This run uses the ASAP7 PDK with modified .lib files. The gates' delay, capacitance and power values were changed, so the results differ from those of the original ASAP7. The other PDK files (.lef, .gds, wire RC) are unchanged.

`src/rtl/cdc_hs_tx_if.sv`:
```
// cdc_hs_tx_if: handshake bundle between a word source, the cdc_hs_tx
// sender and the far-domain receiver.
interface cdc_hs_tx_if #(
  parameter int DATA_W = 8
);
  logic [DATA_W-1:0] data_id;
  logic              valid_id;
  logic              ready_od;
  logic [DATA_W-1:0] data_od;
  logic              req_od;
  logic              ack_id;
  logic              timeout_od;

  modport master (
    output data_id, valid_id, ack_id,
    input  ready_od, data_od, req_od, timeout_od
  );

  modport slave (
    input  data_id, valid_id, ack_id,
    output ready_od, data_od, req_od, timeout_od
  );
endinterface

```
`src/rtl/cdc_hs_tx.sv`:
```
// cdc_hs_tx: four-phase req/ack sender pushing one word to a far clock domain.
// Optional handshake abort timer enabled by macro CDC_HS_TX_TIMEOUT_EN.
module cdc_hs_tx #(
  parameter int DATA_W           = 8,
  parameter int P_NO_SYNC_STAGES = 2,
  parameter int P_TIMEOUT        = 255
) (
  input logic          clk,
  input logic          rst_n,
  cdc_hs_tx_if.slave   bus
);

  typedef enum logic [1:0] {
    IDLE   = 2'd0,
    REQ_HI = 2'd1,
    REQ_LO = 2'd2
  } state_e;

  if (P_NO_SYNC_STAGES < 2 || P_NO_SYNC_STAGES > 4 ||
      P_TIMEOUT < 1 || P_TIMEOUT > 65535) begin : g_bad_cfg
  end

  state_e                    state_q, state_d;
  logic                      req_q, req_d;
  logic [DATA_W-1:0]         data_q, data_d;
  logic [P_NO_SYNC_STAGES-1:0] sync_q, sync_d;
  logic                      ack_s;

`ifdef CDC_HS_TX_TIMEOUT_EN
  localparam logic [15:0] TMO_LIM = 16'(P_TIMEOUT);
  logic [15:0] cnt_q, cnt_d;
  logic        tmo_q, tmo_d;
`endif

  assign ack_s        = sync_q[P_NO_SYNC_STAGES-1];
  assign bus.ready_od = (state_q == IDLE);
  assign bus.req_od   = req_q;
  assign bus.data_od  = data_q;
`ifdef CDC_HS_TX_TIMEOUT_EN
  assign bus.timeout_od = tmo_q;
`else
  assign bus.timeout_od = 1'b0;
`endif

  // shift the far-domain ack into the local clock domain
  always_comb begin
    sync_d = {sync_q[P_NO_SYNC_STAGES-2:0], bus.ack_id};
  end

  // ack synchronizer chain
  always_ff @(posedge clk or negedge rst_n) begin
    if (!rst_n) begin
      sync_q <= '0;
    end else begin
      sync_q <= sync_d;
    end
  end

  // handshake sequencing and optional abort timer
  always_comb begin
    state_d = state_q;
    req_d   = req_q;
    data_d  = data_q;
`ifdef CDC_HS_TX_TIMEOUT_EN
    cnt_d   = cnt_q;
    tmo_d   = 1'b0;
`endif
    unique case (state_q)
      IDLE: begin
        if (bus.valid_id) begin
          state_d = REQ_HI;
          req_d   = 1'b1;
          data_d  = bus.data_id;
`ifdef CDC_HS_TX_TIMEOUT_EN
          cnt_d   = '0;
`endif
        end
      end
      REQ_HI: begin
        if (ack_s) begin
          state_d = REQ_LO;
          req_d   = 1'b0;
`ifdef CDC_HS_TX_TIMEOUT_EN
          cnt_d   = '0;
        end else begin
          cnt_d = cnt_q + 16'd1;
          if (cnt_d == TMO_LIM) begin
            state_d = IDLE;
            req_d   = 1'b0;
            tmo_d   = 1'b1;
          end
`endif
        end
      end
      REQ_LO: begin
        if (!ack_s) begin
          state_d = IDLE;
`ifdef CDC_HS_TX_TIMEOUT_EN
        end else begin
          cnt_d = cnt_q + 16'd1;
          if (cnt_d == TMO_LIM) begin
            state_d = IDLE;
            tmo_d   = 1'b1;
          end
`endif
        end
      end
      default: begin
        state_d = IDLE;
        req_d   = 1'b0;
      end
    endcase
  end

  // FSM state and registered outputs
  always_ff @(posedge clk or negedge rst_n) begin
    if (!rst_n) begin
      state_q <= IDLE;
      req_q   <= 1'b0;
      data_q  <= '0;
`ifdef CDC_HS_TX_TIMEOUT_EN
      cnt_q   <= '0;
      tmo_q   <= 1'b0;
`endif
    end else begin
      state_q <= state_d;
      req_q   <= req_d;
      data_q  <= data_d;
`ifdef CDC_HS_TX_TIMEOUT_EN
      cnt_q   <= cnt_d;
      tmo_q   <= tmo_d;
`endif
    end
  end

endmodule

```
`src/flat_wrapper.sv`:
```
// flat-port wrapper written by rule: the top's interface ports become plain ports
module cdc_hs_tx_flat 
#(
  parameter int DATA_W           = 8,
  parameter int P_NO_SYNC_STAGES = 2,
  parameter int P_TIMEOUT        = 255
)
  (clk, rst_n, bus_data_id, bus_valid_id, bus_ack_id, bus_ready_od, bus_data_od, bus_req_od, bus_timeout_od);
  cdc_hs_tx_if #(.DATA_W(DATA_W)) bus_i ();
  input logic clk;
  input logic rst_n;
  input wire logic [$bits(bus_i.data_id)-1:0] bus_data_id;
  input wire logic [$bits(bus_i.valid_id)-1:0] bus_valid_id;
  input wire logic [$bits(bus_i.ack_id)-1:0] bus_ack_id;
  output wire logic [$bits(bus_i.ready_od)-1:0] bus_ready_od;
  output wire logic [$bits(bus_i.data_od)-1:0] bus_data_od;
  output wire logic [$bits(bus_i.req_od)-1:0] bus_req_od;
  output wire logic [$bits(bus_i.timeout_od)-1:0] bus_timeout_od;
  assign bus_i.data_id = bus_data_id;
  assign bus_i.valid_id = bus_valid_id;
  assign bus_i.ack_id = bus_ack_id;
  assign bus_ready_od = bus_i.ready_od;
  assign bus_data_od = bus_i.data_od;
  assign bus_req_od = bus_i.req_od;
  assign bus_timeout_od = bus_i.timeout_od;
  cdc_hs_tx #(.DATA_W(DATA_W), .P_NO_SYNC_STAGES(P_NO_SYNC_STAGES), .P_TIMEOUT(P_TIMEOUT)) u_core (.clk(clk), .rst_n(rst_n), .bus(bus_i));
endmodule
```
`config.mk`:
```
export PLATFORM = asap7
export DESIGN_NAME = cdc_hs_tx_flat
export DESIGN_NICKNAME = d
export VERILOG_FILES = /design/src/rtl/cdc_hs_tx_if.sv /design/src/rtl/cdc_hs_tx.sv /design/src/flat_wrapper.sv
export SDC_FILE = /design/constraint.sdc
export NUM_CORES = 1
export LEC_CHECK = 0
export ABC_AREA = 1
export BC_NLDM_LIB_FILES = /design/modified/asap7sc7p5t_AO_RVT_FF_nldm_211120.lib /design/modified/asap7sc7p5t_INVBUF_RVT_FF_nldm_220122.lib /design/modified/asap7sc7p5t_OA_RVT_FF_nldm_211120.lib /design/modified/asap7sc7p5t_SIMPLE_RVT_FF_nldm_211120.lib /design/modified/asap7sc7p5t_SEQ_RVT_FF_nldm_220123.lib
export BUFFER_PORTS_ARGS = -buffer_cell BUFx4_ASAP7_75t_R
export CORE_MARGIN = 3
export CORE_UTILIZATION = 40
export CORNER = BC
export DETAILED_ROUTE_END_ITERATION = 10
export PLACE_DENSITY_LB_ADDON = 0.08
export RECOVER_POWER = 25
export SLEW_MARGIN = 15
export SYNTH_ARGS = -nofsm -noshare
export SYNTH_HDL_FRONTEND = slang
export SYNTH_SLANG_ARGS = --single-unit
```
`constraint.sdc`:
```
# times in ps, capacitances in fF
create_clock -name clk -period 260 [get_ports clk]
set_input_delay 26 -clock clk [delete_from_list [all_inputs] [get_ports clk]]
set_output_delay 26 -clock clk [all_outputs]
set_load 0.5 [all_outputs]
```
`asap7_excerpts/config.mk`:
```
# Excerpt of asap7/config.mk
# A value set with ?= is a default, which the design's own settings replace.
export DONT_USE_CELLS          = *x1p*_ASAP7* *xp*_ASAP7*
export DONT_USE_CELLS          += SDF* ICG*
export IO_PLACER_H             ?= M4
export IO_PLACER_V             ?= M5
export MIN_ROUTING_LAYER       ?= M2
export MIN_CLK_ROUTING_LAYER   ?= M4
export MAX_ROUTING_LAYER       ?= M7
```
`asap7_excerpts/tech.lef`:
```
# Excerpt of asap7/lef/asap7_tech_1x_201209.lef
LAYER M1
  TYPE ROUTING ;
  DIRECTION VERTICAL ;
  PITCH 0.036 ;
  WIDTH 0.018 ;
END M1
LAYER M2
  TYPE ROUTING ;
  DIRECTION HORIZONTAL ;
  WIDTH 0.018 ;
  PITCH 0.045 0.036 ;
END M2
LAYER M3
  TYPE ROUTING ;
  DIRECTION VERTICAL ;
  PITCH 0.036 ;
  WIDTH 0.018 ;
END M3
LAYER M4
  TYPE ROUTING ;
  DIRECTION HORIZONTAL ;
  PITCH 0.048 ;
  WIDTH 0.024 ;
END M4
LAYER M5
  TYPE ROUTING ;
  DIRECTION VERTICAL ;
  PITCH 0.048 ;
  WIDTH 0.024 ;
END M5
LAYER M6
  TYPE ROUTING ;
  DIRECTION HORIZONTAL ;
  PITCH 0.064 ;
  WIDTH 0.032 ;
END M6
LAYER M7
  TYPE ROUTING ;
  DIRECTION VERTICAL ;
  PITCH 0.064 ;
  WIDTH 0.032 ;
  TYPE ROUTING ;
  DIRECTION VERTICAL ;
END M7
# Excerpt of asap7/lef/asap7sc7p5t_28_R_1x_220121a.lef
SITE asap7sc7p5t
  CLASS CORE ;
  SIZE 0.054 BY 0.270 ;
END asap7sc7p5t
```
`asap7_excerpts/setRC.tcl`:
```
# Excerpt of asap7/setRC.tcl
# kohm/um and fF/um, for estimates until the routed wires are extracted.
set_layer_rc -layer M2 -resistance 4.62311E-02 -capacitance 1.84542E-01
set_layer_rc -layer M3 -resistance 3.63251E-02 -capacitance 1.53955E-01
set_layer_rc -layer M4 -resistance 2.03083E-02 -capacitance 1.89434E-01
set_layer_rc -layer M5 -resistance 1.93005E-02 -capacitance 1.71593E-01
set_layer_rc -layer M6 -resistance 1.18619E-02 -capacitance 1.76146E-01
set_layer_rc -layer M7 -resistance 1.25311E-02 -capacitance 1.47030E-01
set_wire_rc -signal -resistance 3.23151E-02 -capacitance 1.73323E-01
set_wire_rc -clock -resistance 5.13971E-02 -capacitance 1.44549E-01
```
`asap7_excerpts/modified/cells.lib`:
```
/* modified .lib: these are not the original PDK's values */
/* Excerpt of the modified library that the flow read. It holds, for a selection of cell families,
   the type with the most instances after synthesis of run 1. Some cells of the worst setup path
   after layout of run 1 are included. Some of that path's arcs have their delay table, with only
   the index points near the path's slews and loads. The other tables are samples, cut to their
   first index points. All files have the units and conditions of the first. Everything else is left
   out. */
/* /design/modified/asap7sc7p5t_AO_RVT_FF_nldm_211120.lib (modified) */
library (asap7sc7p5t_AO_RVT_FF_nldm_211120) {
  delay_model : table_lookup;
  capacitive_load_unit (1,ff);
  leakage_power_unit : "1pW";
  time_unit : "1ps";
  voltage_unit : "1V";
  nom_voltage : 0.77;
  lu_table_template (delay_template_7x7_x1) {
    variable_1 : input_net_transition;
    variable_2 : total_output_net_capacitance;
  }
  power_lut_template (power_template_7x7_x1) {
    variable_1 : input_transition_time;
    variable_2 : total_output_net_capacitance;
  }
  cell (AOI21x1_ASAP7_75t_R) {
    area : 0.11664;
    leakage_power () {
      value : 77.5609;
    }
    pin (Y) {
      direction : output;
      function : "(!A1 * !B) + (!A2 * !B)";
      max_capacitance : 23.04;
      timing () {
        related_pin : "A1";
        timing_sense : negative_unate;
        timing_type : combinational;
        cell_rise (delay_template_7x7_x1) {
          index_1 ("5, 10");
          index_2 ("0.36, 0.72, 1.44");
          values ( \
            "4.95356, 5.81363, 7.45236", \
            "5.73393, 6.69007, 8.35719" \
          );
        }
      }
      internal_power () {
        related_pin : "B";
        when : "(!A1 * !A2)";
        rise_power (power_template_7x7_x1) {
          index_1 ("5, 10, 20");
          index_2 ("0.36, 0.72");
          values ( \
            "0.29232, 0.296624", \
            "0.287401, 0.289788", \
            "0.291221, 0.292075" \
          );
        }
      }
    }
    pin (A1) {
      direction : input;
      capacitance : 1.2026;
      rise_capacitance : 1.18658;
      fall_capacitance : 1.2026;
    }
    pin (A2) {
      direction : input;
      capacitance : 1.05708;
      rise_capacitance : 1.05617;
      fall_capacitance : 1.05708;
    }
    pin (B) {
      direction : input;
      capacitance : 1.20437;
      rise_capacitance : 1.20437;
      fall_capacitance : 1.20196;
    }
  }
}
/* /design/modified/asap7sc7p5t_INVBUF_RVT_FF_nldm_220122.lib (modified) */
library (asap7sc7p5t_INVBUF_RVT_FF_nldm_211120) {
  lu_table_template (delay_template_7x7_x1) {
    variable_1 : input_net_transition;
    variable_2 : total_output_net_capacitance;
  }
  cell (BUFx12f_ASAP7_75t_R) {
    area : 0.26244;
    leakage_power () {
      value : 574.046;
    }
    pin (Y) {
      direction : output;
      function : "A";
      max_capacitance : 368.64;
    }
    pin (A) {
      direction : input;
      capacitance : 2.15945;
      rise_capacitance : 2.15945;
      fall_capacitance : 2.15544;
    }
  }
  cell (BUFx4_ASAP7_75t_R) {
    area : 0.10206;
    pin (Y) {
      direction : output;
      function : "A";
      max_capacitance : 184.32;
      timing () {
        related_pin : "A";
        timing_sense : positive_unate;
        timing_type : combinational;
        cell_fall (delay_template_7x7_x1) {
          index_1 ("10, 20");
          index_2 ("2.88, 5.76");
          values ( \
            "18.8167, 21.2198", \
            "22.008, 24.397" \
          );
        }
      }
    }
    pin (A) {
      direction : input;
      capacitance : 0.483032;
      rise_capacitance : 0.483032;
      fall_capacitance : 0.482636;
    }
  }
  cell (INVx1_ASAP7_75t_R) {
    area : 0.04374;
    leakage_power () {
      value : 33.9208;
    }
    pin (Y) {
      direction : output;
      function : "!A";
      max_capacitance : 46.08;
      timing () {
        related_pin : "A";
        timing_sense : negative_unate;
        timing_type : combinational;
        cell_rise (delay_template_7x7_x1) {
          index_1 ("5, 10");
          index_2 ("0.72, 1.44, 2.88");
          values ( \
            "6.38359, 8.81087, 13.5639", \
            "8.20021, 10.8778, 15.6094" \
          );
        }
      }
    }
    pin (A) {
      direction : input;
      capacitance : 0.840971;
      rise_capacitance : 0.840924;
      fall_capacitance : 0.840971;
    }
  }
}
/* /design/modified/asap7sc7p5t_OA_RVT_FF_nldm_211120.lib (modified) */
library (asap7sc7p5t_OA_RVT_FF_nldm_211120) {
  lu_table_template (delay_template_7x7_x1) {
    variable_1 : input_net_transition;
    variable_2 : total_output_net_capacitance;
  }
  cell (OAI21x1_ASAP7_75t_R) {
    area : 0.11664;
    leakage_power () {
      value : 190.475;
    }
    pin (Y) {
      direction : output;
      function : "(!A1 * !A2) + (!B)";
      max_capacitance : 46.08;
      timing () {
        related_pin : "A1";
        timing_sense : negative_unate;
        timing_type : combinational;
        cell_rise (delay_template_7x7_x1) {
          index_1 ("5, 10, 20");
          index_2 ("0.72, 1.44");
          values ( \
            "6.25176, 7.82283", \
            "7.48621, 9.03263", \
            "9.54636, 11.4591" \
          );
        }
      }
    }
    pin (A1) {
      direction : input;
      capacitance : 1.14007;
      rise_capacitance : 1.14007;
      fall_capacitance : 1.12693;
    }
    pin (A2) {
      direction : input;
      capacitance : 0.992606;
      rise_capacitance : 0.991401;
      fall_capacitance : 0.992606;
    }
    pin (B) {
      direction : input;
      capacitance : 1.26858;
      rise_capacitance : 1.26801;
      fall_capacitance : 1.26858;
    }
  }
}
/* /design/modified/asap7sc7p5t_SIMPLE_RVT_FF_nldm_211120.lib (modified) */
library (asap7sc7p5t_SIMPLE_RVT_FF_nldm_250407) {
  lu_table_template (delay_template_7x7) {
    variable_1 : input_net_transition;
    variable_2 : total_output_net_capacitance;
  }
  power_lut_template (power_template_7x7) {
    variable_1 : input_transition_time;
    variable_2 : total_output_net_capacitance;
  }
  cell (AND2x4_ASAP7_75t_R) {
    area : 0.1458;
    cell_leakage_power : 339.976;
    leakage_power () {
      value : 339.976;
    }
    pin (Y) {
      direction : output;
      function : "(A * B)";
      max_capacitance : 184.32;
      timing () {
        related_pin : "A";
        timing_sense : positive_unate;
        timing_type : combinational;
        cell_fall (delay_template_7x7) {
          index_1 ("20, 40, 80");
          index_2 ("11.52, 23.04");
          values ( \
            "18.235, 23.2584", \
            "22.046, 27.1149", \
            "27.5103, 32.6396" \
          );
        }
      }
    }
    pin (A) {
      direction : input;
      capacitance : 1.19599;
      rise_capacitance : 1.19599;
      fall_capacitance : 1.17202;
    }
    pin (B) {
      direction : input;
      capacitance : 1.15254;
      rise_capacitance : 1.15049;
      fall_capacitance : 1.15254;
    }
  }
  cell (NAND2x1_ASAP7_75t_R) {
    area : 0.08748;
    cell_leakage_power : 132.171;
    leakage_power () {
      value : 132.171;
    }
    pin (Y) {
      direction : output;
      function : "(!A) + (!B)";
      max_capacitance : 46.08;
      timing () {
        related_pin : "A";
        timing_sense : negative_unate;
        timing_type : combinational;
        cell_rise (delay_template_7x7) {
          index_1 ("5, 10, 20");
          index_2 ("0.72, 1.44");
          values ( \
            "6.20395, 7.80576", \
            "7.51518, 9.12656", \
            "9.83544, 11.7527" \
          );
        }
      }
    }
    pin (A) {
      direction : input;
      capacitance : 1.34872;
      rise_capacitance : 1.34872;
      fall_capacitance : 1.30664;
    }
    pin (B) {
      direction : input;
      capacitance : 1.35069;
      rise_capacitance : 1.34868;
      fall_capacitance : 1.35069;
    }
  }
  cell (NOR3x1_ASAP7_75t_R) {
    area : 0.16038;
    cell_leakage_power : 61.0932;
    leakage_power () {
      value : 61.0932;
    }
    pin (Y) {
      direction : output;
      function : "(!A * !B * !C)";
      max_capacitance : 46.08;
      timing () {
        related_pin : "A";
        timing_sense : negative_unate;
        timing_type : combinational;
        cell_rise (delay_template_7x7) {
          index_1 ("5, 10, 20");
          index_2 ("0.72, 1.44, 2.88");
          values ( \
            "5.1083, 6.67998, 9.70148", \
            "6.14578, 7.73853, 10.7685", \
            "7.45655, 9.55321, 13.0279" \
          );
        }
      }
      internal_power () {
        related_pin : "C";
        rise_power (power_template_7x7) {
          index_1 ("5, 10, 20");
          index_2 ("0.72, 1.44, 2.88");
          values ( \
            "1.41158, 1.41608, 1.4182", \
            "1.40085, 1.4063, 1.41196", \
            "1.39264, 1.39664, 1.40109" \
          );
        }
      }
    }
    pin (A) {
      direction : input;
      capacitance : 1.44958;
      rise_capacitance : 1.44958;
      fall_capacitance : 1.44483;
    }
    pin (B) {
      direction : input;
      capacitance : 1.41045;
      rise_capacitance : 1.36069;
      fall_capacitance : 1.41045;
    }
    pin (C) {
      direction : input;
      capacitance : 1.37077;
      rise_capacitance : 1.3156;
      fall_capacitance : 1.37077;
    }
  }
  cell (TIEHIx1_ASAP7_75t_R) {
    area : 0.04374;
    cell_leakage_power : 0.856198;
    leakage_power () {
      value : 0.856198;
    }
    pin (H) {
      direction : output;
      function : "1";
    }
  }
}
/* /design/modified/asap7sc7p5t_SEQ_RVT_FF_nldm_220123.lib (modified) */
library (asap7sc7p5t_SEQ_RVT_FF_nldm_220123) {
  lu_table_template (delay_template_7x7) {
    variable_1 : input_net_transition;
    variable_2 : total_output_net_capacitance;
  }
  power_lut_template (passive_power_template_7x1) {
    variable_1 : input_transition_time;
  }
  cell (DFFASRHQNx1_ASAP7_75t_R) {
    area : 0.37908;
    leakage_power () {
      value : 352.741;
    }
    pin (QN) {
      direction : output;
      function : "IQN";
      max_capacitance : 46.08;
      timing () {
        related_pin : "CLK";
        timing_sense : non_unate;
        timing_type : rising_edge;
        cell_fall (delay_template_7x7) {
          index_1 ("10, 20");
          index_2 ("5.76, 11.52, 23.04");
          values ( \
            "79.3571, 100.64, 138.602", \
            "83.2001, 104.48, 142.433" \
          );
        }
      }
    }
    pin (CLK) {
      direction : input;
      capacitance : 0.588688;
      rise_capacitance : 0.588688;
      fall_capacitance : 0.588461;
      internal_power () {
        when : "(!D * !RESETN * !SETN * !QN)";
        rise_power (passive_power_template_7x1) {
          index_1 ("5, 10, 20");
          values ( \
            "0.438195, 0.431855, 0.425713" \
          );
        }
      }
    }
    pin (D) {
      direction : input;
      capacitance : 0.729412;
      rise_capacitance : 0.729412;
      fall_capacitance : 0.725998;
    }
    pin (RESETN) {
      direction : input;
      capacitance : 0.939404;
      rise_capacitance : 0.939404;
      fall_capacitance : 0.936355;
    }
    pin (SETN) {
      direction : input;
      capacitance : 1.36242;
      rise_capacitance : 1.35967;
      fall_capacitance : 1.36242;
    }
    ff (IQN,IQNN) {
      clear : "!SETN";
      clocked_on : "CLK";
      next_state : "!D";
      preset : "!RESETN";
    }
  }
}
```
Results with the modified .lib:
Cells and area after synthesis of run 1, for the excerpt's cell types --
Cells by type:
- DFFASRHQNx1 | number 13, area 4.928 um2
- AOI21x1 | number 10, area 1.166 um2
- INVx1 | number 10, area 0.437 um2
- NOR3x1 | number 9, area 1.443 um2
- BUFx12f | number 2, area 0.525 um2
- NAND2x1 | number 2, area 0.175 um2
- AND2x4 | number 1, area 0.146 um2
- OAI21x1 | number 1, area 0.117 um2
- TIEHIx1 | number 1, area 0.044 um2
- other types (7) | number 15, area 1.881 um2
- total | number 64, area 10.862 um2

Worst setup path after layout of run 1, arc by arc --
Loads are pin plus wire capacitance. Wire resistance can move a delay away from a plain table lookup.
Start of the path: path kind register to output, launch clock arrival 27.9 ps
Arc by arc:
- DFFASRHQNx1 | arc CLK -> QN, edges rise -> fall, input wire delay 0.0 ps, input transition 17.1 ps, fanout 5, load 7.91 fF, arc delay 89.4 ps, arrival at the output 117.3 ps
- AND2x4 | arc A -> Y, edges fall -> fall, input wire delay 1.2 ps, input transition 72.9 ps, fanout 11, load 13.29 fF, arc delay 26.9 ps, arrival at the output 145.3 ps
- BUFx4 | arc A -> Y, edges fall -> fall, input wire delay 0.5 ps, input transition 16.3 ps, fanout 1, load 0.75 fF, arc delay 19.0 ps, arrival at the output 164.9 ps
End of the path: arrival time 164.9 ps, data required time 234.0 ps, path slack 69.1 ps

Results with the modified .lib:
==> results.md, run 1 <==
- The run finished with clean final reports.
- The number of distinct library cells after synthesis is 16.
- The clock-pin slew on the worst setup and hold paths is 17 ps.
- The worst hold path stage count is 2.
- The die height is about 11 microns.
- The average cell area after synthesis is between 0.15 and 0.2 sq um.
- The final cycle utilization of the critical path is 0.734.
- The number of instances in the synthesized netlist is 64.
- Derived from the worst setup path, the maximum achievable clock frequency is between 5 and 6 GHz.
- The area growth from synthesis to layout is 31.1%.
- Of the total synthesized cell area, the portion taken by AND, OR, NAND and NOR gates is 0.291.
- At the end of routability-driven placement, the weighted congestion stood at roughly 0.45.
- Dividing the detail-routed wire length by the instance count gives 1.47 microns.
- The post-route clock skew is between 1 and 1.5 ps.
- For this design the static power due to leakage is a little under 9 nW.
- The row count is 18.
- For this block, the routed nets add up to between 150 and 200 microns of wire.
- The power dissipated by switching net loads is approximately 150 uW.
- The worst-path maximum fanout is 11.
- The combinational power share is 0.465.
- For this run, the number of Yosys warnings is 1.
- The via count of the first global-routing pass is about 650.
- The count of antenna diodes in the layout is 0.
- The core area is 25.2 sq um.
- The count of buffers added on input and output ports is 21.
- The sum of overflow across all layers after global routing is 0.
- For the worst flop-to-flop path, the logic depth is 3.
- Clock tree synthesis selected as its root buffer the cell BUFx2_ASAP7_75t_R.
- For the final routed database, the setup TNS stands at 0 ps.
- Before CTS, the worst setup slack after placement is between 90 and 100 ps.
- The path class of the tightest hold or removal check is input pin to flip-flop.
- Detailed routing placed a total of around 39 microns of wire on M4.
- The share of the Yosys chip area taken by registers is 0.454.
- Entering global routing, the biggest net connects 14 pins.
- The ratio of total power to cell area is approximately 31000 nW/um^2.
- The M2 layer wirelength in the final routing is roughly 60 microns.
- The number of nets with antenna violations after detailed routing is 0.
- The number of hold violations in the final report came to 0.
- The net switching fraction of the power is 0.336.
- Of the total power, registers draw 0.399.
- From left edge to right edge, the die measures 11.2 microns.
- The library cell used most frequently in the layout, excluding fill and tap cells, is BUFx4_ASAP7_75t_R.
- For this run, design rule violations remaining after detail routing come to 0.
- The count of routing violations after the opening detailed-route iteration is 15.
- The transition time at the pin with the least slew margin is about 80 ps.
- The post-route minimum period is 191 ps.
- STA classifies the critical path startpoint as a flip-flop.
- In the global route stage, overall resource usage came out at 0.0208.
- For the worst setup path, the data required time is between 200 and 250 ps.
- In this run the number of H-tree levels came out at 1.
- The fraction of final layout cells sized beyond drive strength 1 is 0.394.
- The number of search-and-repair iterations in the first detailed-routing pass is 2.
- The worst hold-check slack is approximately 4.4 ps.
- The post-detailed-placement cell area is approximately 14 sq um.
- Counting every sink on the clock net gives 13.
- The worst-case IR drop observed on VDD is roughly 10 mV.
- The worst setup margin is approximately 70 ps.
- With fillers left out, the area of the finished cells amounts to 14.2 sq um.
- For the worst setup path, the data arrival time is 165 ps.
- The synthesized-area fraction occupied by ao, oa, aoi and oai cells is 0.118.
- The number of setup violations in the final report is 0.
- In the layout the commonest cells are 21 x BUFx4_ASAP7_75t_R, 13 x DFFASRHQNx1_ASAP7_75t_R, 13 x TIEHIx1_ASAP7_75t_R.
- The post-synthesis register bit count is 13.
- In this run the post-CTS setup repair buffer count came out at 0.
- The via count is 616.
- The initial core utilization is 0.431.
- The max-slew violation count was 0.
- The net count of the finished layout is around 110.
- Measured against its own limit, the worst slew margin works out to 0.750.
- In the routed layout, each cell is associated on average with a via count of roughly 4.6.
- The post-synthesis cell area is between 10 and 15 sq um.
- Of the total synthesized cell area, the portion taken by full adders, half adders and majority gates is 0.
- The top-level I/O count is 23.
- After detailed placement, the design holds a cell count of 128.
- Once layout is complete, the cells apart from fillers number ~140.
- The number of buffers added by the clock tree synthesis step is 3.
- The clock tree from TritonCTS is done.
- The wire-length estimate of the detail-placed layout is roughly 170 microns.
- The power share of the clock group is 0.136.
- After synthesis, the largest family of logic cells by area is simple AND/OR/NAND/NOR gates.
- The max-capacitance violation count is 0.
- The xor/xnor cell area share of the yosys netlist is 0.
- Setup repair after global routing left no endpoint under its margin.
- Cell internal power was estimated by the tool at roughly 300 uW.
- In this run the deepest clock path goes through 2 buffers.
- The clock reaches the later pin of the worst-skew pair after between 20 and 30 ps.
- The wire length of the first global-routing pass is approximately 320 microns.
- The die area is about 130 sq um.
- Detailed routing placed a total of a little under 70 microns of wire on M3.
- The critical path class is flip-flop to primary output.
- The kind of end point of the critical path is a primary output.
-- cell families (layout without fill, tap and decap cells) --
family,count (synthesis),after routing
AO/OA/AOI/OAI,11,11
flip-flops,13,13
other,2,14
buffers and inverters,16,39
AND/OR/NAND/NOR,22,22
-- worst max-delay path, cell delays in order, from the launching register on --
cell                     delay (ps)
DFFASRHQNx1_ASAP7_75t_R          89
AND2x4_ASAP7_75t_R               27
BUFx4_ASAP7_75t_R                19
-- per-layer routing --
layer / up-vias / part of all wire / global-route usage
M2: 319 / 0.31 / 0.0363
M3: 30 / 0.35 / 0.0279
M7: - / 0 / 0
M5: 2 / 0.15 / 0.0184
M6: 0 / 0 / 0
M1: 249 / - / -
M4: 16 / 0.20 / 0.0236
-- metrics by stage --
stage | power [mW] | utilization
final | 0.447 | 0.565
after global routing | 0.466 | 0.565
after CTS | 0.454 | 0.565
after detailed placement | 0.394 | 0.543
after global placement | 0.393 | 0.543
after floorplan | 0.345 | -
-- repair_timing --
item	in CTS	in global routing
hold buffers	3	0
endpoints found under the hold margin	14	0
resized for setup	0	0
-- power by group through the flow --
stage	registers, mW	logic (mW)	clock network (mW)
3_3_place_gp	0.181	0.211	0
2_1_floorplan	0.170	0.175	0
4_1_cts	0.179	0.214	0.0618
5_1_grt	0.180	0.221	0.0642
3_5_place_dp	0.182	0.212	0
6_report	0.178	0.208	0.0607
-- worst paths after layout --
| path | from | to | slack, ps |
|---|---|---|---|
| hold reg to reg | u_core.sync_q[0]$_DFF_PN0_ | u_core.sync_q[1]$_DFF_PN0_ | 45 |
| hold / removal | bus_ack_id | u_core.sync_q[0]$_DFF_PN0_ | 4 |
| max in group asynchronous | rst_n | u_core.sync_q[1]$_DFF_PN0_ | 232 |
| min in group asynchronous | rst_n | u_core.bus.data_od[7]$_DFFE_PN0P_ | 15 |
| setup reg to reg | u_core.state_q[1]$_DFFE_PN0P_ | u_core.bus.data_od[2]$_DFFE_PN0P_ | 94 |
| setup / recovery | u_core.state_q[1]$_DFFE_PN0P_ | bus_ready_od | 69 |
-- area by class of cell --
cell class	instances	area, sq um
Sequential cell	13	4.93
Timing Repair Buffer	24	2.36
Fill cell	151	10.9
Inverter	11	0.510
Tap cell	36	1.05
Tie cell	14	0.612
Clock buffer	4	0.335
Multi-Input combinational cell	33	4.45
-- synth_stat cells (all sizes together) --
cell	instances	area, sq um
NOR3	9	1.44
AOI21	10	1.17
AND2	1	0.146
NAND2	3	0.321
BUF	5	0.889
INV	11	0.510
TIELO	1	0.0437
TIEHI	1	0.0437
DFFASRHQN	13	4.93
OAI21	1	0.117
NOR2	9	1.25
-- state kept, by name, summed over array words and instances, names as in the netlist --
register            count
u_core.bus.data_od      8
u_core.bus.req_od       1
u_core.state_q          2
u_core.sync_q           2
(Power assumes the default switching activity.)
==> run 2: changes to the inputs <==
==> constraint.sdc (replaced) <==
# times in ps, capacitances in fF
create_clock -name clk -period 160 [get_ports clk]
set_input_delay 16 -clock clk [delete_from_list [all_inputs] [get_ports clk]]
set_output_delay 16 -clock clk [all_outputs]
set_load 0.5 [all_outputs]
Results with the modified .lib:
==> run 2 against run 1 <==
Worst hold slack lost 1.2 ps. Sequential power grew 54%. Total power grew 66%. Critical path depth unchanged. Register-to-register slack worse by 78 ps. Cell area increased by 6.7%. Setup slack worse by 59 ps. Utilization grew 3.8 points. Global-route usage is 0.17 points higher. Combinational power rose by 86%. Clock skew up 0.83 ps. Non-clock buffer count is 13 higher. Largest cell class unchanged. Largest power group unchanged.
==> results.md, run 2 (synthesis results as in run 1) <==
- The count of buffers inserted at the top-level ports is 21 (unchanged).
- The row count came to 18 (unchanged).
- The total number of clock tree sinks is 13 (unchanged).
- The net count of the finished layout is 125 (was 112).
- The ratio of total power to cell area is 48800 nW/um^2 (was 31400 nW/um^2).
- The power share of the clock group is 0.109 (was 0.136).
- The setup slack of the most critical reg-to-reg path is 16 ps (was 94 ps).
- The die height is 11.2 microns (unchanged).
- The maximum root-to-sink buffer count is 2 (unchanged).
- The worst reg2reg path depth is 4 (was 3).
- The half-perimeter wire length after placement is 171 microns (was 170 microns).
- The via count is 685 (was 616).
- The growth of design area from synthesis to finish is 39.9% (was 31.1%).
- Of the available clock period, the critical path in the final layout requires 0.937.
- The number of cells after detailed placement is 130 (was 128).
- The number of nets with antenna violations after detailed routing is 0 (unchanged).
- The average wire per cell in the routed design was 1.46 microns (was 1.47 microns).
- The power share of the sequential group is 0.371 (was 0.399).
- The net switching fraction of the power is 0.344 (was 0.336).
- The via count of the first global-routing pass is 688 (was 649).
- Commonest cells after routing, fill and taps aside: 21 x BUFx4_ASAP7_75t_R, 15 x BUFx2_ASAP7_75t_R, 13 x DFFASRHQNx1_ASAP7_75t_R, 13 x TIEHIx1_ASAP7_75t_R (was 21 x BUFx4_ASAP7_75t_R, 13 x DFFASRHQNx1_ASAP7_75t_R, 13 x TIEHIx1_ASAP7_75t_R).
- The relative max-transition margin came to 0.851 (was 0.750).
- The die span in x is 11.2 microns (unchanged).
- The upper clock frequency limit is about 6.7 GHz.
- The count of placed standard cells in the final layout, fillers left out is 148 (was 135).
- The core area is 25.2 sq um (unchanged).
- The post-route minimum period is between 100 and 150 ps.
- The CTS root buffer is BUFx2_ASAP7_75t_R (unchanged).
- The count of routing violations after the opening detailed-route iteration is 14 (was 15).
- The power consumption came to 741 uW (was 447 uW).
- The number of buffers added by the clock tree synthesis step is 3 (unchanged).
- The post-route clock skew is 2.27 ps (was 1.44 ps).
- The number of remaining DRC errors is 0 (unchanged).
- The wire length of the first global-routing pass is 338 microns (was 316 microns).
- The source of the worst register-to-register timing path is u_core.state_q[0]$_DFFE_PN0P_ (was u_core.state_q[1]$_DFFE_PN0P_).
- The number of setup violations in the final report was 0 (unchanged).
- The worst-path maximum fanout is 11 (unchanged).
- The final cell area excluding filler cells is 15.2 sq um (was 14.2 sq um).
- The required time of the critical path is 144 ps (was 234 ps).
- The max-capacitance violation count is 0 (unchanged).
- The kind of end point of the critical path is a primary output (unchanged).
- The max-slew violation count is 0 (unchanged).
- The number of vias per cell after detailed routing came to 4.63 (was 4.56).
- The count of antenna diodes in the layout is 0 (unchanged).
- The number of flip-flops in the largest register is 8 (unchanged).
- The data arrival time of the worst path was 134 ps (was 165 ps).
- The worst hold-check path type is input pin to async pin (was input pin to flip-flop).
- The fraction of final layout cells sized beyond drive strength 1 is 0.464 (was 0.394).
- The utilization after layout was 0.603 (was 0.565).
- The critical path class is flip-flop to primary output (unchanged).
- The power dissipated by switching net loads came to 255 uW (was 150 uW).
- The number of search-and-repair iterations in the first detailed-routing pass came to 2 (unchanged).
- The sum of overflow across all layers after global routing came to 0 (unchanged).
- The initial core utilization was 0.431 (unchanged).
- The pin count of the biggest net entering global routing is 14 (unchanged).
- The element type at the critical path start is a flip-flop (unchanged).
- The clock-pin slew on the worst setup and hold paths is 19 ps (was 17 ps).
- The aggregate global-route resource usage was 0.0225 (was 0.0208).
- Run status: completed (unchanged).
- The number of hold violations in the final report came to 0 (unchanged).
- The internal power component was 486 uW (was 297 uW).
- The combinational power share is 0.520 (was 0.465).
- The wire length reported by the detailed router is 216 microns (was 199 microns).
- RSZ-0062 raised after global routing: no (unchanged).
- The count of fill cells added during filler insertion is 150 (was 151).
- The setup TNS is 0 ps (unchanged).
- The worst flop-to-flop path endpoint is u_core.bus.data_od[5]$_DFFE_PN0P_ (was u_core.bus.data_od[2]$_DFFE_PN0P_).
- The post-detailed-placement cell area came to 13.9 sq um (was 13.7 sq um).
- The clock tree from TritonCTS is done (unchanged).
- The worst-skew pair later-pin latency came to 29 ps (was 28 ps).
- The top-level I/O count came to 23 (unchanged).
- The placer's final routability congestion estimate is 0.456 (was 0.449).
- The cell leakage power came to 9.59 nW (was 8.84 nW).
- The number of levels the H-tree was split into came to 1 (unchanged).
- The area of the multi-input gates came to 4.45 sq um (unchanged).
- The transition time at the pin with the least slew margin came to 47.7 ps (was 80.1 ps).
- The worst voltage drop across the vdd grid is 16.9 mV (was 10.0 mV).
- The register cell area after layout is 4.93 sq um (unchanged).
- The die area is 126 sq um (unchanged).
- The most common library cell in the layout ignoring fill and taps is BUFx4_ASAP7_75t_R (unchanged).
==> run 2: cell types whose count changed in the layout (fill, tap and decap cells not counted) <==
cell and delta:
BUFx5_ASAP7_75t_R -1, INVx2_ASAP7_75t_R +1, BUFx2_ASAP7_75t_R +9, BUFx3_ASAP7_75t_R +4
==> run 2: how the worst max path moves through the flow <==
| stage | startpoint | to | cells past startpoint |
|---|---|---|---|
| floorplan | u_core.state_q[1]$_DFFE_PN0P_ | u_core.bus.data_od[0]$_DFFE_PN0P_ | 4 |
| global placement | u_core.state_q[0]$_DFFE_PN0P_ | u_core.bus.data_od[1]$_DFFE_PN0P_ | 3 |
| detailed placement | u_core.state_q[0]$_DFFE_PN0P_ | u_core.bus.data_od[5]$_DFFE_PN0P_ | 3 |
| CTS | u_core.state_q[0]$_DFFE_PN0P_ | bus_ready_od | 2 |
| global route | u_core.state_q[0]$_DFFE_PN0P_ | bus_ready_od | 2 |
| finish | u_core.state_q[0]$_DFFE_PN0P_ | bus_ready_od | 2 |
==> run 2: power groups by stage <==
stage	registers [mW]	logic, mW	clock network (mW)
global placement	0.287	0.364	0
detailed placement	0.288	0.366	0
global route	0.278	0.407	0.0864
CTS	0.275	0.394	0.0827
finish	0.275	0.386	0.0805
floorplan	0.277	0.284	0
==> run 2: cell type report <==
class,count,share of cell area
repair buffers,37,0.222
inverters,11,0.0336
clock buffers,3,0.0144
multi-input cells,33,0.293
clock inverters,1,0.00384
tie cells,14,0.0403
well taps,36,0.0691
flip-flops and latches,13,0.324
==> run 2: routing by layer <==
layer  GRT usage  wire length [microns]
M3        0.0352                     84
M2        0.0360                     65
M7             0                      0
M4        0.0239                     40
M6             0                      0
M5        0.0187                     26
==> run 2: critical path, stage by stage, from the launching register on <==
cell,delay (ps)
DFFASRHQNx1_ASAP7_75t_R,65
AND2x4_ASAP7_75t_R,20
BUFx4_ASAP7_75t_R,19
==> run 2: repair_timing <==
action / CTS / global route
hold buffers: 12 / 0
endpoints found under the hold margin: 22 / 0
resized for setup: 0 / 0
setup endpoints to repair: 1 / 0
setup buffers: 2 / 0
==> run 2: per-stage QoR <==
step / hold WS [ps] / worst slack (ps)
floorplan: -7.16 / 33.6
global placement: 17.7 / 15.7
detailed placement: 17.7 / 15.5
CTS: 2.73 / 7.66
global route: 2.03 / 3.57
finish: 3.23 / 10.2
==> run 3: changes to the inputs <==
==> constraint.sdc (replaced) <==
# times in ps, capacitances in fF
create_clock -name clk -period 160 [get_ports clk]
set_input_delay 32 -clock clk [delete_from_list [all_inputs] [get_ports clk]]
set_output_delay 32 -clock clk [all_outputs]
set_load 0.5 [all_outputs]
Results with the modified .lib:
==> run 3 against run 2 <==
Total power up 3.9%. Critical path depth is 1 higher. Via count shrank 5.4%. Highest routed layer unchanged. Maximum frequency fell by 3.0%. Clock power grew 23%. Largest cell class unchanged.
==> results.md, run 3 (synthesis results as in run 1) <==
- Run status: completed (unchanged).
- The transition time at the pin with the least slew margin is 48.1 ps (was 47.7 ps).
- The wire length of the first global-routing pass is 321 microns (was 338 microns).
- The ratio of total power to cell area was 52500 nW/um^2 (was 48800 nW/um^2).
- The clock-pin slew on the worst setup and hold paths is 18 ps (was 19 ps).
- The source of the worst register-to-register timing path is u_core.state_q[1]$_DFFE_PN0P_ (was u_core.state_q[0]$_DFFE_PN0P_).
- The kind of end point of the critical path is a primary output (unchanged).
- The startpoint of the worst setup timing path is u_core.state_q[1]$_DFFE_PN0P_ (was u_core.state_q[0]$_DFFE_PN0P_).
- The via count of the first global-routing pass is 644 (was 688).
- The critical path class is flip-flop to primary output (unchanged).
- The row count came to 18 (unchanged).
- The data arrival time of the worst path was 122 ps (was 134 ps).
- The die span in x is 11.2 microns (unchanged).
- The fraction of final layout cells sized beyond drive strength 1 is 0.423 (was 0.464).
- The worst hold-check slack is 6.07 ps (was 3.23 ps).
- The post-route minimum period is 154 ps (was 150 ps).
- The initial core utilization came to 0.431 (unchanged).
- The count of fill cells added during filler insertion is 142 (was 150).
- The total number of clock tree sinks is 13 (unchanged).
- The number of buffers added by the clock tree synthesis step was 3 (unchanged).
- The number of hold violations in the final report is 0 (unchanged).
- The post-route clock skew was 1.10 ps (was 2.27 ps).
- The worst-skew pair later-pin latency is 28 ps (was 29 ps).
- The die area is 126 sq um (unchanged).
- The placer's final routability congestion estimate was 0.447 (was 0.456).
- The count of antenna diodes in the layout was 0 (unchanged).
- The maximum root-to-sink buffer count is 2 (unchanged).
- The top-level I/O count is 23 (unchanged).
- The clock tree from TritonCTS is done (unchanged).
- The core area is 25.2 sq um (unchanged).
- The number of levels the H-tree was split into came to 1 (unchanged).
- The pin count of the biggest net entering global routing is 14 (unchanged).
- The worst-path maximum fanout is 2 (was 11).
- The count of buffers inserted at the top-level ports came to 21 (unchanged).
- Commonest cells after routing, fill and taps aside: 20 x BUFx4_ASAP7_75t_R, 13 x DFFASRHQNx1_ASAP7_75t_R, 13 x TIEHIx1_ASAP7_75t_R (was 21 x BUFx4_ASAP7_75t_R, 15 x BUFx2_ASAP7_75t_R, 13 x DFFASRHQNx1_ASAP7_75t_R, 13 x TIEHIx1_ASAP7_75t_R).
- The number of setup violations in the final report is 0 (unchanged).
- The net count of the finished layout was 117 (was 125).
- The wire length reported by the detailed router is 206 microns (was 216 microns).
- The half-perimeter wire length after placement came to 169 microns (was 171 microns).
- The number of flip-flops in the largest register came to 8 (unchanged).
- The via count is 648 (was 685).
- The sum of overflow across all layers after global routing came to 0 (unchanged).
- The die height came to 11.2 microns (unchanged).
- The CTS root buffer is BUFx2_ASAP7_75t_R (unchanged).
- The register cell area after layout came to 4.93 sq um (unchanged).
- The upper clock frequency limit is 6.48 GHz (was 6.67 GHz).
- The worst voltage drop across the vdd grid is 18.5 mV (was 16.9 mV).
- The element type at the critical path start is a flip-flop (unchanged).
- The aggregate global-route resource usage was 0.0214 (was 0.0225).
- The relative max-transition margin is 0.850 (was 0.851).
- The number of nets with antenna violations after detailed routing is 0 (unchanged).
- The number of remaining DRC errors came to 0 (unchanged).
- The final cycle utilization of the critical path is 0.965 (was 0.937).
- RSZ-0062 raised after global routing: no (unchanged).
- The area of the multi-input gates is 4.45 sq um (unchanged).
- The setup TNS is 0 ps (unchanged).
- The cell leakage power is 9.31 nW (was 9.59 nW).
- The most common library cell in the layout ignoring fill and taps is BUFx4_ASAP7_75t_R (unchanged).
- The worst hold-check path type is input pin to async pin (unchanged).
- The growth of design area from synthesis to finish came to 35.0% (was 39.9%).
- The number of vias per cell after detailed routing was 4.63 (about the same).
- The max-capacitance violation count is 0 (unchanged).
- The number of search-and-repair iterations in the first detailed-routing pass is 2 (unchanged).
- The max-slew violation count came to 0 (unchanged).
- The average wire per cell in the routed design is 1.47 microns (was 1.46 microns).
- The count of routing violations after the opening detailed-route iteration is 22 (was 14).
- The required time of the critical path is 128 ps (was 144 ps).
-- run 3: cell types whose count changed in the layout (fill, tap and decap cells not counted), sizes merged --
| cell | before | now |
|---|---|---|
| INV | 12 | 11 |
| BUF | 40 | 33 |
-- run 3: layer usage --
layer	routed length (microns)	track usage	part of all wire
M7	0	0	0
M5	27	0.0177	0.13
M4	38	0.0220	0.18
M3	73	0.0284	0.35
M2	66	0.0407	0.32
M6	0	0	0
-- run 3: cell type report --
cell class                 instances  area share
clock buffer                       4      0.0229
inverter                          11      0.0348
multi-input combinational         33       0.303
sequential                        13       0.336
tap                               36      0.0716
tie                               14      0.0417
timing repair buffer              29       0.190
-- run 3: final timing paths --
kind                                                     end  slack (ps)  cells after the start
min reg2reg                       u_core.sync_q[1]$_DFF_PN0_          45                      1
max in group asynchronous         u_core.sync_q[1]$_DFF_PN0_         140                      2
max                                             bus_ready_od           6                      3
min                        u_core.bus.data_od[0]$_DFFE_PN0P_           6                      2
max reg2reg                u_core.bus.data_od[6]$_DFFE_PN0P_          15                      5
min in group clk                  u_core.sync_q[0]$_DFF_PN0_          11                      2
-- run 3: power by group --
group,switching [mW],internal (mW)
sequential,0.0208,0.253
clock,0.0433,0.0556
combinational,0.189,0.209
-- run 3: critical path, cell delays in order (launching register included) --
cell	delay (ps)
DFFASRHQNx1_ASAP7_75t_R	54
BUFx3_ASAP7_75t_R	15
AND2x4_ASAP7_75t_R	10
BUFx4_ASAP7_75t_R	15
-- run 3: repair_timing --
item                                    in CTS  in global routing
resized for setup                            0                  0
pin swaps                                    0                  0
endpoints found under the setup margin       1                  1
hold buffers                                 2                  0
endpoints found under the hold margin       14                  0
setup buffers                                3                  1
-- run 3: per-stage QoR --
stage	instances	power, mW	util	setup slack [ps]	instance area [sq um]
after global routing	140	0.801	0.582	0.665	14.7
after CTS	139	0.772	0.580	4.31	14.6
after global placement	130	0.650	0.550	16.4	13.9
final	140	0.770	0.582	5.58	14.7
after detailed placement	130	0.653	0.550	14.4	13.9
after floorplan	76	0.561	-	33.6	11.4
